**config.mk**
```make
export PLATFORM = ihp-sg13g2
export DESIGN_NAME = sync_fifo_param
export DESIGN_NICKNAME = d
export VERILOG_FILES = /design/src/rtl/fifo_pkg.sv /design/src/rtl/sync_fifo_mem.sv /design/src/rtl/sync_fifo_param.sv
export SDC_FILE = /design/constraint.sdc
export NUM_CORES = 1
export LEC_CHECK = 0
export BUFFER_PORTS_ARGS = -buffer_cell sg13g2_buf_1
export CORE_ASPECT_RATIO = 0.6
export CORE_MARGIN = 35
export CORE_UTILIZATION = 61
export DETAILED_ROUTE_END_ITERATION = 12
export GPL_ROUTABILITY_DRIVEN = 1
export GPL_TIMING_DRIVEN = 0
export HOLD_SLACK_MARGIN = 0.08
export PLACE_DENSITY = 0.82
export SLEW_MARGIN = 0
export SYNTH_ARGS = -nofsm -noshare
export SYNTH_HDL_FRONTEND = slang
export SYNTH_SLANG_ARGS = --single-unit
```
**constraint.sdc**
```tcl
create_clock -name clk -period 1.55 [get_ports clk]
set_input_delay 0.2325 -clock clk [delete_from_list [all_inputs] [get_ports clk]]
set_output_delay 0.2325 -clock clk [all_outputs]
set_load 0.005 [all_outputs]
```
**src/rtl/fifo_pkg.sv**
```systemverilog
// -----------------------------------------------------------------------------
// fifo_pkg
// Shared constants and helper functions for the parameterised synchronous FIFO.
//   DATA_W_DEF : default data width in bits
//   DEPTH_DEF  : default entry count
//   count_w()  : width of an occupancy counter that can hold 0..depth
//   is_pow2()  : true when depth is a power of two
// -----------------------------------------------------------------------------
package fifo_pkg;

   localparam int DATA_W_DEF = 32;
   localparam int DEPTH_DEF  = 16;

   // Occupancy ranges over 0..depth inclusive, so one bit more than the pointer.
   function automatic int count_w(input int depth);
      return $clog2(depth) + 1;
   endfunction

   function automatic bit is_pow2(input int depth);
      return (depth > 0) && ((depth & (depth - 1)) == 0);
   endfunction

endpackage

```
**src/rtl/sync_fifo_mem.sv**
```systemverilog
// -----------------------------------------------------------------------------
// sync_fifo_mem
// DEPTH x DATA_W storage with one write port and one synchronous read port.
// Ports:
//   clk      : clock, rising edge
//   rst      : synchronous active-high reset, clears the read data register only
//   wr_en    : write strobe
//   wr_addr  : write address
//   wr_data  : write data
//   rd_en    : read strobe; loads rd_data from rd_addr on the same edge
//   rd_addr  : read address
//   rd_data  : registered read data, holds when rd_en is low
// A read and write to the same address on one edge returns the old contents.
// -----------------------------------------------------------------------------
module sync_fifo_mem #(
   parameter int DATA_W = 32,
   parameter int DEPTH  = 16,
   parameter int ADDR_W = $clog2(DEPTH)
)(
   input  logic              clk,
   input  logic              rst,
   input  logic              wr_en,
   input  logic [ADDR_W-1:0] wr_addr,
   input  logic [DATA_W-1:0] wr_data,
   input  logic              rd_en,
   input  logic [ADDR_W-1:0] rd_addr,
   output logic [DATA_W-1:0] rd_data
);

   logic [DATA_W-1:0] mem [DEPTH];
   logic [DATA_W-1:0] rd_data_reg;

   // Array contents are never reset so the storage maps onto block RAM.
   always_ff @(posedge clk) begin
      if (wr_en) begin
         mem[wr_addr] <= wr_data;
      end
   end

   // Output register with synchronous reset, matching the RAM output latch.
   always_ff @(posedge clk) begin
      if (rst) begin
         rd_data_reg <= '0;
      end else if (rd_en) begin
         rd_data_reg <= mem[rd_addr];
      end
   end

   assign rd_data = rd_data_reg;

endmodule

```
**src/rtl/sync_fifo_param.sv**
```systemverilog
// -----------------------------------------------------------------------------
// sync_fifo_param
// Parameterised single-clock FIFO with occupancy count and status flags.
// Ports:
//   clk          : clock, rising edge
//   rst          : synchronous active-high reset (priority over push/pop)
//   push         : write request, data_in sampled with it
//   pop          : read request
//   data_in      : write data
//   data_out     : registered read data, valid the cycle after an accepted pop
//   empty        : count == 0
//   full         : count == DEPTH
//   almost_full  : count >= AF_LEVEL
//   almost_empty : count <= AE_LEVEL
//   count        : current occupancy
//   overflow     : one-cycle pulse after a rejected push
//   underflow    : one-cycle pulse after a rejected pop
// -----------------------------------------------------------------------------
module sync_fifo_param
   import fifo_pkg::*;
#(
   parameter int DATA_W   = DATA_W_DEF,
   parameter int DEPTH    = DEPTH_DEF,
   parameter int AF_LEVEL = DEPTH - 2,
   parameter int AE_LEVEL = 2
)(
   input  logic                      clk,
   input  logic                      rst,
   input  logic                      push,
   input  logic                      pop,
   input  logic [DATA_W-1:0]         data_in,
   output logic [DATA_W-1:0]         data_out,
   output logic                      empty,
   output logic                      full,
   output logic                      almost_full,
   output logic                      almost_empty,
   output logic [count_w(DEPTH)-1:0] count,
   output logic                      overflow,
   output logic                      underflow
);

   localparam int PTR_W = $clog2(DEPTH);
   localparam int CNT_W = count_w(DEPTH);

   // Elaboration-time parameter sanity checks.
   if ((DEPTH < 2) || !is_pow2(DEPTH)) begin : g_bad_depth
      $error("sync_fifo_param: DEPTH must be a power of two, 2 or greater");
   end
   if (AE_LEVEL >= AF_LEVEL) begin : g_bad_levels
      $error("sync_fifo_param: AE_LEVEL must be below AF_LEVEL");
   end

   logic [PTR_W-1:0] wr_ptr_reg, wr_ptr_next;
   logic [PTR_W-1:0] rd_ptr_reg, rd_ptr_next;
   logic [CNT_W-1:0] count_reg, count_next;
   logic             overflow_reg, overflow_next;
   logic             underflow_reg, underflow_next;
   logic             push_ok;
   logic             pop_ok;

   // Flags depend on the registered count only: no input-to-output path.
   assign empty        = (count_reg == '0);
   assign full         = (count_reg == CNT_W'(DEPTH));
   assign almost_full  = (count_reg >= CNT_W'(AF_LEVEL));
   assign almost_empty = (count_reg <= CNT_W'(AE_LEVEL));
   assign count        = count_reg;
   assign overflow     = overflow_reg;
   assign underflow    = underflow_reg;

   // A pop frees a slot on the same edge, so a full FIFO still takes a push
   // when a pop is accepted alongside it.
   always_comb begin
      pop_ok         = pop && !empty;
      push_ok        = push && (!full || pop_ok);
      wr_ptr_next    = wr_ptr_reg;
      rd_ptr_next    = rd_ptr_reg;
      count_next     = count_reg;
      overflow_next  = push && !push_ok;
      underflow_next = pop && !pop_ok;

      if (push_ok) begin
         wr_ptr_next = wr_ptr_reg + PTR_W'(1);
      end
      if (pop_ok) begin
         rd_ptr_next = rd_ptr_reg + PTR_W'(1);
      end
      if (push_ok && !pop_ok) begin
         count_next = count_reg + CNT_W'(1);
      end else if (pop_ok && !push_ok) begin
         count_next = count_reg - CNT_W'(1);
      end
   end

   always_ff @(posedge clk) begin
      if (rst) begin
         wr_ptr_reg    <= '0;
         rd_ptr_reg    <= '0;
         count_reg     <= '0;
         overflow_reg  <= 1'b0;
         underflow_reg <= 1'b0;
      end else begin
         wr_ptr_reg    <= wr_ptr_next;
         rd_ptr_reg    <= rd_ptr_next;
         count_reg     <= count_next;
         overflow_reg  <= overflow_next;
         underflow_reg <= underflow_next;
      end
   end

   // When full, wr_ptr equals rd_ptr; the RAM returns the old word, so a
   // simultaneous push/pop yields the oldest entry.
   sync_fifo_mem #(
      .DATA_W (DATA_W),
      .DEPTH  (DEPTH),
      .ADDR_W (PTR_W)
   ) u_mem (
      .clk     (clk),
      .rst     (rst),
      .wr_en   (push_ok && !rst),
      .wr_addr (wr_ptr_reg),
      .wr_data (data_in),
      .rd_en   (pop_ok && !rst),
      .rd_addr (rd_ptr_reg),
      .rd_data (data_out)
   );

endmodule

```
* Word level (Yosys, flattened, before mapping)
Memory sizes are Yosys's and may differ from the RTL's. A register that Yosys moved wholly into a read port is not among the register bits. Cells that the tools add are included.
Word-level totals: bits in registers 15, memory bits (writable) 512, input port bits 36, output and inout port bits 43, memories 1
Memory list:
- u_mem.mem | depth 16, bits a word 32, rd ports 1, clocked after memory_dff 1, wr ports 1, RTL line sync_fifo_mem.sv:30 | logic [DATA_W-1:0] mem [DEPTH];
Cells by class: $add $sub $neg 4, $lt $le $gt $ge 2, eq/ne operators 1, multiplexer cells 4, reduce and logical (&&, ||, !) cells 16
Operators with widths (count):
- $mux 5 | 2
- $add 4x1->4 const B | 2
- $logic_and 1x1->1 | 8
- $add 5x1->5 const B | 1
- $eq 5x5->1 const B | 1
- $ge 5x4->1 const B | 1
- $le 5x2->1 const B | 1
- $logic_not 1->1 | 5
- $logic_not 5->1 | 1
- $sub 5x1->5 const B | 1
- $mux 1 | 2
- $reduce_bool 2->1 | 1
- $logic_or 1x1->1 | 1

* Logic depth before layout (Yosys ltp)
Gate-level depths: netlist (run 1).
depth in word-level cells 9, gate-level depth with buffers 9

* By module
A second synthesis (run 1) with hierarchy kept.
Second synthesis, totals: cell total of the unflattened synthesis 2095, area, all modules 49658.9 um^2
By module, submodules not included:
- sync_fifo_mem | times used 1, cells each 1994, area an instance 48062.2 um^2
- sync_fifo_param | times used 1, cells each 101, area an instance 1596.7 um^2

* Least setup slack after synthesis (run 1)
Ideal clock, no wire load.
path kind input to register, from input port rst, to memory u_mem.mem[0][10], library setup time 122 ps, arrival 1149 ps, path slack 279 ps, cell stages on the path 9, cell sequence buf_8 nand2b_2 buf_8 or3_1 buf_4 nor4_2 buf_8 buf_16 mux2_1
Between the ends: word-level cells in the longest chain between the ends 4
RTL lines:
- start, declared | RTL line sync_fifo_param.sv:28 | input logic rst,
- $logic_not 1->1 | RTL line sync_fifo_param.sv:119 | .wr_en (push_ok && !rst),
- $logic_and 1x1->1 | RTL line sync_fifo_param.sv:119
- $mux 1 | RTL line sync_fifo_mem.sv:35 | if (wr_en) begin
- $mux 1 (not written as such) | RTL line sync_fifo_mem.sv:36 | mem[wr_addr] <= wr_data;
- end, declared | RTL line sync_fifo_mem.sv:30
No other way between the ends.

==> metrics.csv, run 1 <==
metric,value,unit
status,"complete, but fails checks",
violations,fanout limit,
start_util,0.624,
crit_path_end_kind,flip-flop,
vias,16300,
synth_ff_type,dfrbpq_1,
wire_per_inst,42.4,um
busiest_layer,Metal2,
drv_fanout,1,
ant_nets,0,
worstSkewPairLatency,330,ps
finalSetupViolCount,0,
slew_violations,0,
dr.pass1.iters,4,
cts_tree,done,
syn_inst,1714,
grt_use_total,0.110,
wl_metal2,53900,um
max_freq,650,MHz
avgSynthCellArea,28.8,sq um
finalHoldViolCount,0,
rsz0062_at_grt,yes,
seq_area_frac_synth,0.555,
gp_congestion,0.476,
synth-warning-count,1,
netlist.top_cell.by_area,dfrbpq_1,
final_layout_size_suffix_gt1_frac,0.156,
drc,0,
metal2_usage,0.244,
finalCriticalPeriod,1540,ps
final_util,0.769,
htree_levels,4,
syn_area,49400,sq um
grt_pass1_wl,156000,um
slew_headroom,0.816,
io_buffers,43,
dpl.hpwl,83400,um
fp.coreArea,79100,sq um
drtIter0Drc,856,
crit_fanout,8,
area_delta_synth_final,23.2,%
die_w,437,um
wl,110000,um
hold_path.class,in2reg,
grt_max_degree,17,
ir_drop,14900,uV
yosys-top-cells-count,"mux2_1 (576), dfrbpq_1 (559), nand3_1 (129)",
use_metal4,0.00284,
cp-start-kind,flip-flop,
synth_area_leaders,"dfrbpq_1 (55%), mux2_1 (21%), mux4_1 (9.9%)",
timing.final.crit_share,0.993,
yosysTopAreaCellShare,0.555,
worst_pin_slew,462,ps
dr_wl_metal4,3070,um
wl_metal3,53000,um
cts-root-buf,buf_16,
clk_path_buf_depth,3,
timing.max_cap.violations,0,
synthDistinctLibCells,37,
grt_use_metal3,0.196,
n_tap_cell,0,
io-pin-count,79,
cts_sinks,559,
grt-ovfl-total,0,
path_clk_slew,30,ps
die_area,127000,sq um
die_h,290,um
leakage,1740,nW
numCtsBuffers,87,
cp.arrival,1730,ps
placementRows,57,
largest_reg_flops,512,
antenna_found_initial,0,
clock_skew,10.1,ps
synth.most_common_cell,mux2_1,
tns,0,ps
power_density,695,nW/um^2
crit_required,1740,ps
nets,2625,
criticalPathCategory,reg2reg,
vias_per_cell,6.28,
synth_seq_cells,559,
insertedDiodeCount,0,
first_global_vias,17700,
[layout by cell type (no fill, tap or decap), types with 2 or more instances in the layout]
cell type	count
nor2b_1	4
or3_1	2
nor4_2	2
nand2b_2	2
nand2b_1	6
tiehi	559
nand3b_1	3
nor4_1	3
a21oi_1	6
xnor2_1	2
buf_4	45
and2_1	3
nand2_1	14
buf_8	171
nand3_1	129
dfrbpq_1	555
buf_1	130
dfrbpq_2	4
mux2_2	10
inv_1	8
or4_1	2
nor3_2	4
nor3_1	6
o21ai_1	10
mux2_1	572
nor2_1	17
buf_2	43
buf_16	115
mux4_1	128
a21oi_2	4
dlygate4sd3_1	30
[critical path, stage by stage (launching register included)]
cell      delay (ps)
dfrbpq_1         170
buf_2            130
buf_4            190
buf_2            170
buf_2            250
mux4_1           180
mux2_1           140
nand3_1           70
nand3_1          100
[worst paths after layout]
| kind | from | to | slack (ps) | cells after the start |
|---|---|---|---|---|
| hold / removal | data_in[0] | u_mem.mem[13][0]$_DFFE_PP_ | 120 | 2 |
| setup / recovery | rd_ptr_reg[2]$_SDFFE_PP0P_ | u_mem.rd_data[15]$_SDFFE_PP0P_ | 10 | 8 |
| setup reg to reg | rd_ptr_reg[2]$_SDFFE_PP0P_ | u_mem.rd_data[15]$_SDFFE_PP0P_ | 10 | 8 |
| hold reg to reg | u_mem.mem[5][20]$_DFFE_PP_ | u_mem.mem[5][20]$_DFFE_PP_ | 310 | 1 |
[what timing repair did]
action                                 CTS  global route
pin swaps                               10             8
hold buffers                            30             0
setup buffers                            6            13
endpoints found under the hold margin  139             0
setup endpoints to repair              454           394
resized for setup                      161            65
[report_power, final]
part           total (mW)  internal [mW]  switching (mW)
Sequential           22.4           21.7           0.649
Combinational        6.29           3.78            2.51
Clock                13.6           9.08            4.55
[metrics by stage]
| stage | std cells | hold WS [ps] | area, sq um | total power, mW | setup slack [ps] |
|---|---|---|---|---|---|
| CTS | 2587 | 80.4 | 60400 | 42.0 | 0.899 |
| detailed placement | 2453 | 309 | 54700 | 28.4 | -731 |
| global placement | 2315 | 308 | 53700 | 27.9 | 117 |
| finish | 2598 | 124 | 60800 | 42.3 | 11.0 |
| global route | 2598 | 80.3 | 60800 | 43.1 | -20.7 |
| floorplan | 2272 | 298 | 53400 | 26.7 | 279 |
[cells by family (layout without fill, tap and decap cells)]
family | after synthesis | in the layout | synth area share
other cells | 1 | 559 | 0.000147
compound gates | 21 | 21 | 0.00426
mux | 710 | 710 | 0.313
buf+inv | 216 | 542 | 0.0884
flops | 559 | 559 | 0.555
xor+xnor | 3 | 3 | 0.000882
simple gates | 204 | 204 | 0.0387
[metal layers]
metal | part of all wire | up-vias
Metal5 | 0.0030 | -
Metal4 | 0.028 | 12
Metal1 | - | 8060
Metal2 | 0.49 | 7818
Metal3 | 0.48 | 432
[layout make-up]
type                            count  area, sq um
Clock inverter                      1         5.44
Buffer                            207         4370
Multi-Input combinational cell    938        17600
Sequential cell                   559        27400
Clock buffer                       97         4400
Tie cell                          559         4060
Timing Repair Buffer              230         2960
Fill cell                        2707        18300
Inverter                            7         38.1
Note: power is estimated with default switching activity, not from simulation.
==> run 2: changes to the inputs <==
SYNTH_HIERARCHICAL = 1   (was not set)
==> run 2 against run 1 <==
  * The flow finishes with violations (fanout limit, setup timing)
  * Sequential share of layout area fell by 2.1 points
  * Non-clock buffer count rose by 85
  * Core utilization rose by 3.6 points
  * Synthesized area rose by 0.60%
  * Clock power barely moved
  * Final area rose by 4.9%
  * First-iteration DRC count rose by 120%
  * Wire length rose by 27%
  * Critical path depth rose by 3
  * Power fell by 8.6%
  * Critical path type unchanged
  * Critical endpoint is now u_mem/mem[15][7]$_DFFE_PP_
  * Largest cell class unchanged
  * Highest routed layer unchanged
==> metrics.csv, run 2 <==
metric,value,unit,change
status,"complete, but fails checks",,unchanged
violations,"fanout limit, setup timing",,was fanout limit
crit_path_end_kind,flip-flop,,unchanged
seq_area_frac_synth,0.551,,was 0.555
path_clk_slew,30,ps,about the same
cp.arrival,1850,ps,was 1730 ps
vias_per_cell,6.76,,was 6.28
hold_path.class,in2reg,,unchanged
criticalPathCategory,reg2reg,,unchanged
final_cells,3047,,"was 2,598"
wire_per_inst,45.9,um,was 42.4 um
cts_sinks,559,,unchanged
vias,20600,,"was 16,300"
slew_violations,0,,unchanged
final_cell_mix,"tiehi (559), dfrbpq_1 (554), mux2_1 (361)",,"was mux2_1 (572), tiehi (559), dfrbpq_1 (555)"
fin_ws,-84.5,ps,was 11.0 ps
timing.final.crit_share,1.05,,was 0.993
dpl.hpwl,95900,um,"was 83,400 um"
power_density,606,nW/um^2,was 695 nW/um^2
synth_seq_cells,559,,unchanged
drtIter0Drc,1841,,was 856
io_buffers,46,,was 43
io-pin-count,79,,unchanged
ant_nets,0,,unchanged
cp-start-kind,flip-flop,,unchanged
finalCriticalPeriod,1630,ps,was 1540 ps
largest_reg_flops,512,,unchanged
die_h,291,um,was 290 um
wl,140000,um,"was 110,000 um"
avgSynthCellArea,23.7,sq um,was 28.8 sq um
drc,0,,unchanged
crit_slowest_cell,or4_1,,was buf_2
htree_levels,4,,unchanged
crit_fanout,5,,was 8
syn_inst,2095,,"was 1,714"
grt_max_degree,17,,unchanged
synthDistinctLibCells,38,,was 37
cts_tree,done,,unchanged
clock_skew,8.09,ps,was 10.1 ps
tns,-10090,ps,was 0 ps
n_tap_cell,0,,unchanged
whs,186,ps,was 124 ps
netlist.top_cell.by_area,dfrbpq_1,,unchanged
final_layout_size_suffix_gt1_frac,0.207,,was 0.156
nets,3074,,"was 2,625"
synth_area_leaders,"dfrbpq_1 (55%), mux2_1 (13%), mux2_2 (6.8%)",,"was dfrbpq_1 (55%), mux2_1 (21%), mux4_1 (9.9%)"
fp.coreArea,79300,sq um,"was 79,100 sq um"
n_fill_cell,2494,,"was 2,707"
gp_congestion,0.475,,was 0.476
final_common_cell,tiehi,,was mux2_1
insertedDiodeCount,0,,unchanged
numCtsBuffers,87,,unchanged
finalSetupViolCount,339,,was 0
cp_num_buf_inv,5,,was 4
max_freq,612,MHz,was 650 MHz
cp_top_family,buffers and inverters,,unchanged
worst_pin_slew,375,ps,was 462 ps
start_util,0.626,,was 0.624
synth-warning-count,4,,was 1
grt_pass1_wl,183000,um,"was 156,000 um"
rsz0062_at_grt,yes,,unchanged
crit_chain,or4_1 > o21ai_1 > nor2_2 > buf_1 > nand3_1 > buf_4 > nor2_2 > buf_8 > buf_16 > buf_1 > mux2_1,,was buf_2 > buf_4 > buf_2 > buf_2 > mux4_1 > mux2_1 > nand3_1 > nand3_1
slowest_delay,250,ps,about the same
timing.max_cap.violations,0,,unchanged
yosys-top-cells-count,"dfrbpq_1 (559), mux2_1 (361), nand2b_1 (197)",,"was mux2_1 (576), dfrbpq_1 (559), nand3_1 (129)"
slew_headroom,0.850,,was 0.816
drv_fanout,1,,unchanged
dr.pass1.iters,5,,was 4
crit_required,1760,ps,was 1740 ps
cts-root-buf,buf_16,,unchanged
antenna_found_initial,0,,unchanged
die_w,438,um,was 437 um
area_delta_synth_final,28.5,%,was 23.2%
seq_area,27400,sq um,about the same
synth_ff_type,dfrbpq_1,,unchanged
placementRows,57,,unchanged
clk_path_buf_depth,3,,unchanged
dp_cells,2862,,"was 2,453"
multi_input_comb_area,18100,sq um,"was 17,600 sq um"
syn_area,49700,sq um,"was 49,400 sq um"
ir_drop,24000,uV,"was 14,900 uV"
finalHoldViolCount,0,,unchanged
grt-ovfl-total,0,,unchanged
first_global_vias,19900,,"was 17,700"
die_area,128000,sq um,"was 127,000 sq um"
worstSkewPairLatency,330,ps,about the same
leakage,1660,nW,was 1740 nW
grt_use_total,0.130,,was 0.110
synth.most_common_cell,dfrbpq_1,,was mux2_1
yosysTopAreaCellShare,0.551,,was 0.555
[run 2: path summary, 6_finish.rpt]
kind                             startpoint                        endpoint  slack [ps]  depth (start not counted)
max reg2reg           count[3]$_SDFFE_PP0P_      u_mem/mem[15][7]$_DFFE_PP_         -80                         11
min reg2reg  u_mem/rd_data[11]$_SDFFE_PP0P_  u_mem/rd_data[11]$_SDFFE_PP0P_         300                          2
min                              data_in[1]      u_mem/mem[15][1]$_DFFE_PP_         190                          2
max                   count[3]$_SDFFE_PP0P_      u_mem/mem[15][7]$_DFFE_PP_         -80                         11
[run 2: per-stage QoR]
| step | power (mW) | util | setup WS [ps] | area (sq um) |
|---|---|---|---|---|
| 6_report | 38.7 | 0.805 | -84.5 | 63800 |
| 5_1_grt | 39.3 | 0.805 | -176 | 63800 |
| 4_1_cts | 38.1 | 0.777 | -46.7 | 61600 |
| 3_5_place_dp | 24.6 | 0.696 | -966 | 55200 |
| 3_3_place_gp | 24.3 | 0.681 | -287 | 54000 |
| 2_1_floorplan | 23.6 | - | 132 | 53700 |
[run 2: kinds of logic (layout without fill, tap and decap cells)]
logic type             after synthesis  count (layout)  synth area share
buffers and inverters              230             625            0.0855
flip-flops                         559             559             0.551
AO/OA/AOI/OAI                      261             261            0.0508
XOR/XNOR                             5               5           0.00146
other                                2             559          0.000292
AND/OR/NAND/NOR                    476             476            0.0862
multiplexers                       562             562             0.224
[run 2: timing repair]
action,4_1_cts,5_1_grt
cloned,0,0
setup buffers,28,64
hold endpoints to repair,1,0
resized for setup,300,116
setup endpoints to repair,545,467
hold buffers,1,0
pin swaps,16,33
[run 2: cell type report]
type                            instances  share of cell area
Multi-Input combinational cell       1304               0.283
Tie cell                              559              0.0636
Buffer                                221              0.0719
Inverter                                5            0.000426
Sequential cell                       559               0.429
Clock buffer                           97              0.0689
Timing Repair Buffer                  301              0.0825
Clock inverter                          1           0.0000853
[run 2: where the power goes]
part | total, mW | internal [mW] | switching (mW)
clock | 13.7 | 9.08 | 4.65
sequential | 21.6 | 21.1 | 0.482
combinational | 3.37 | 1.73 | 1.63
[run 2: layer usage]
metal / vias to the layer above / track usage / routed length (um)
Metal2: 10100 / 0.277 / 63200
Metal3: 1255 / 0.232 / 65000
Metal5: - / 0.00474 / 1460
Metal4: 76 / 0.0110 / 10200
Metal1: 9223 / - / -
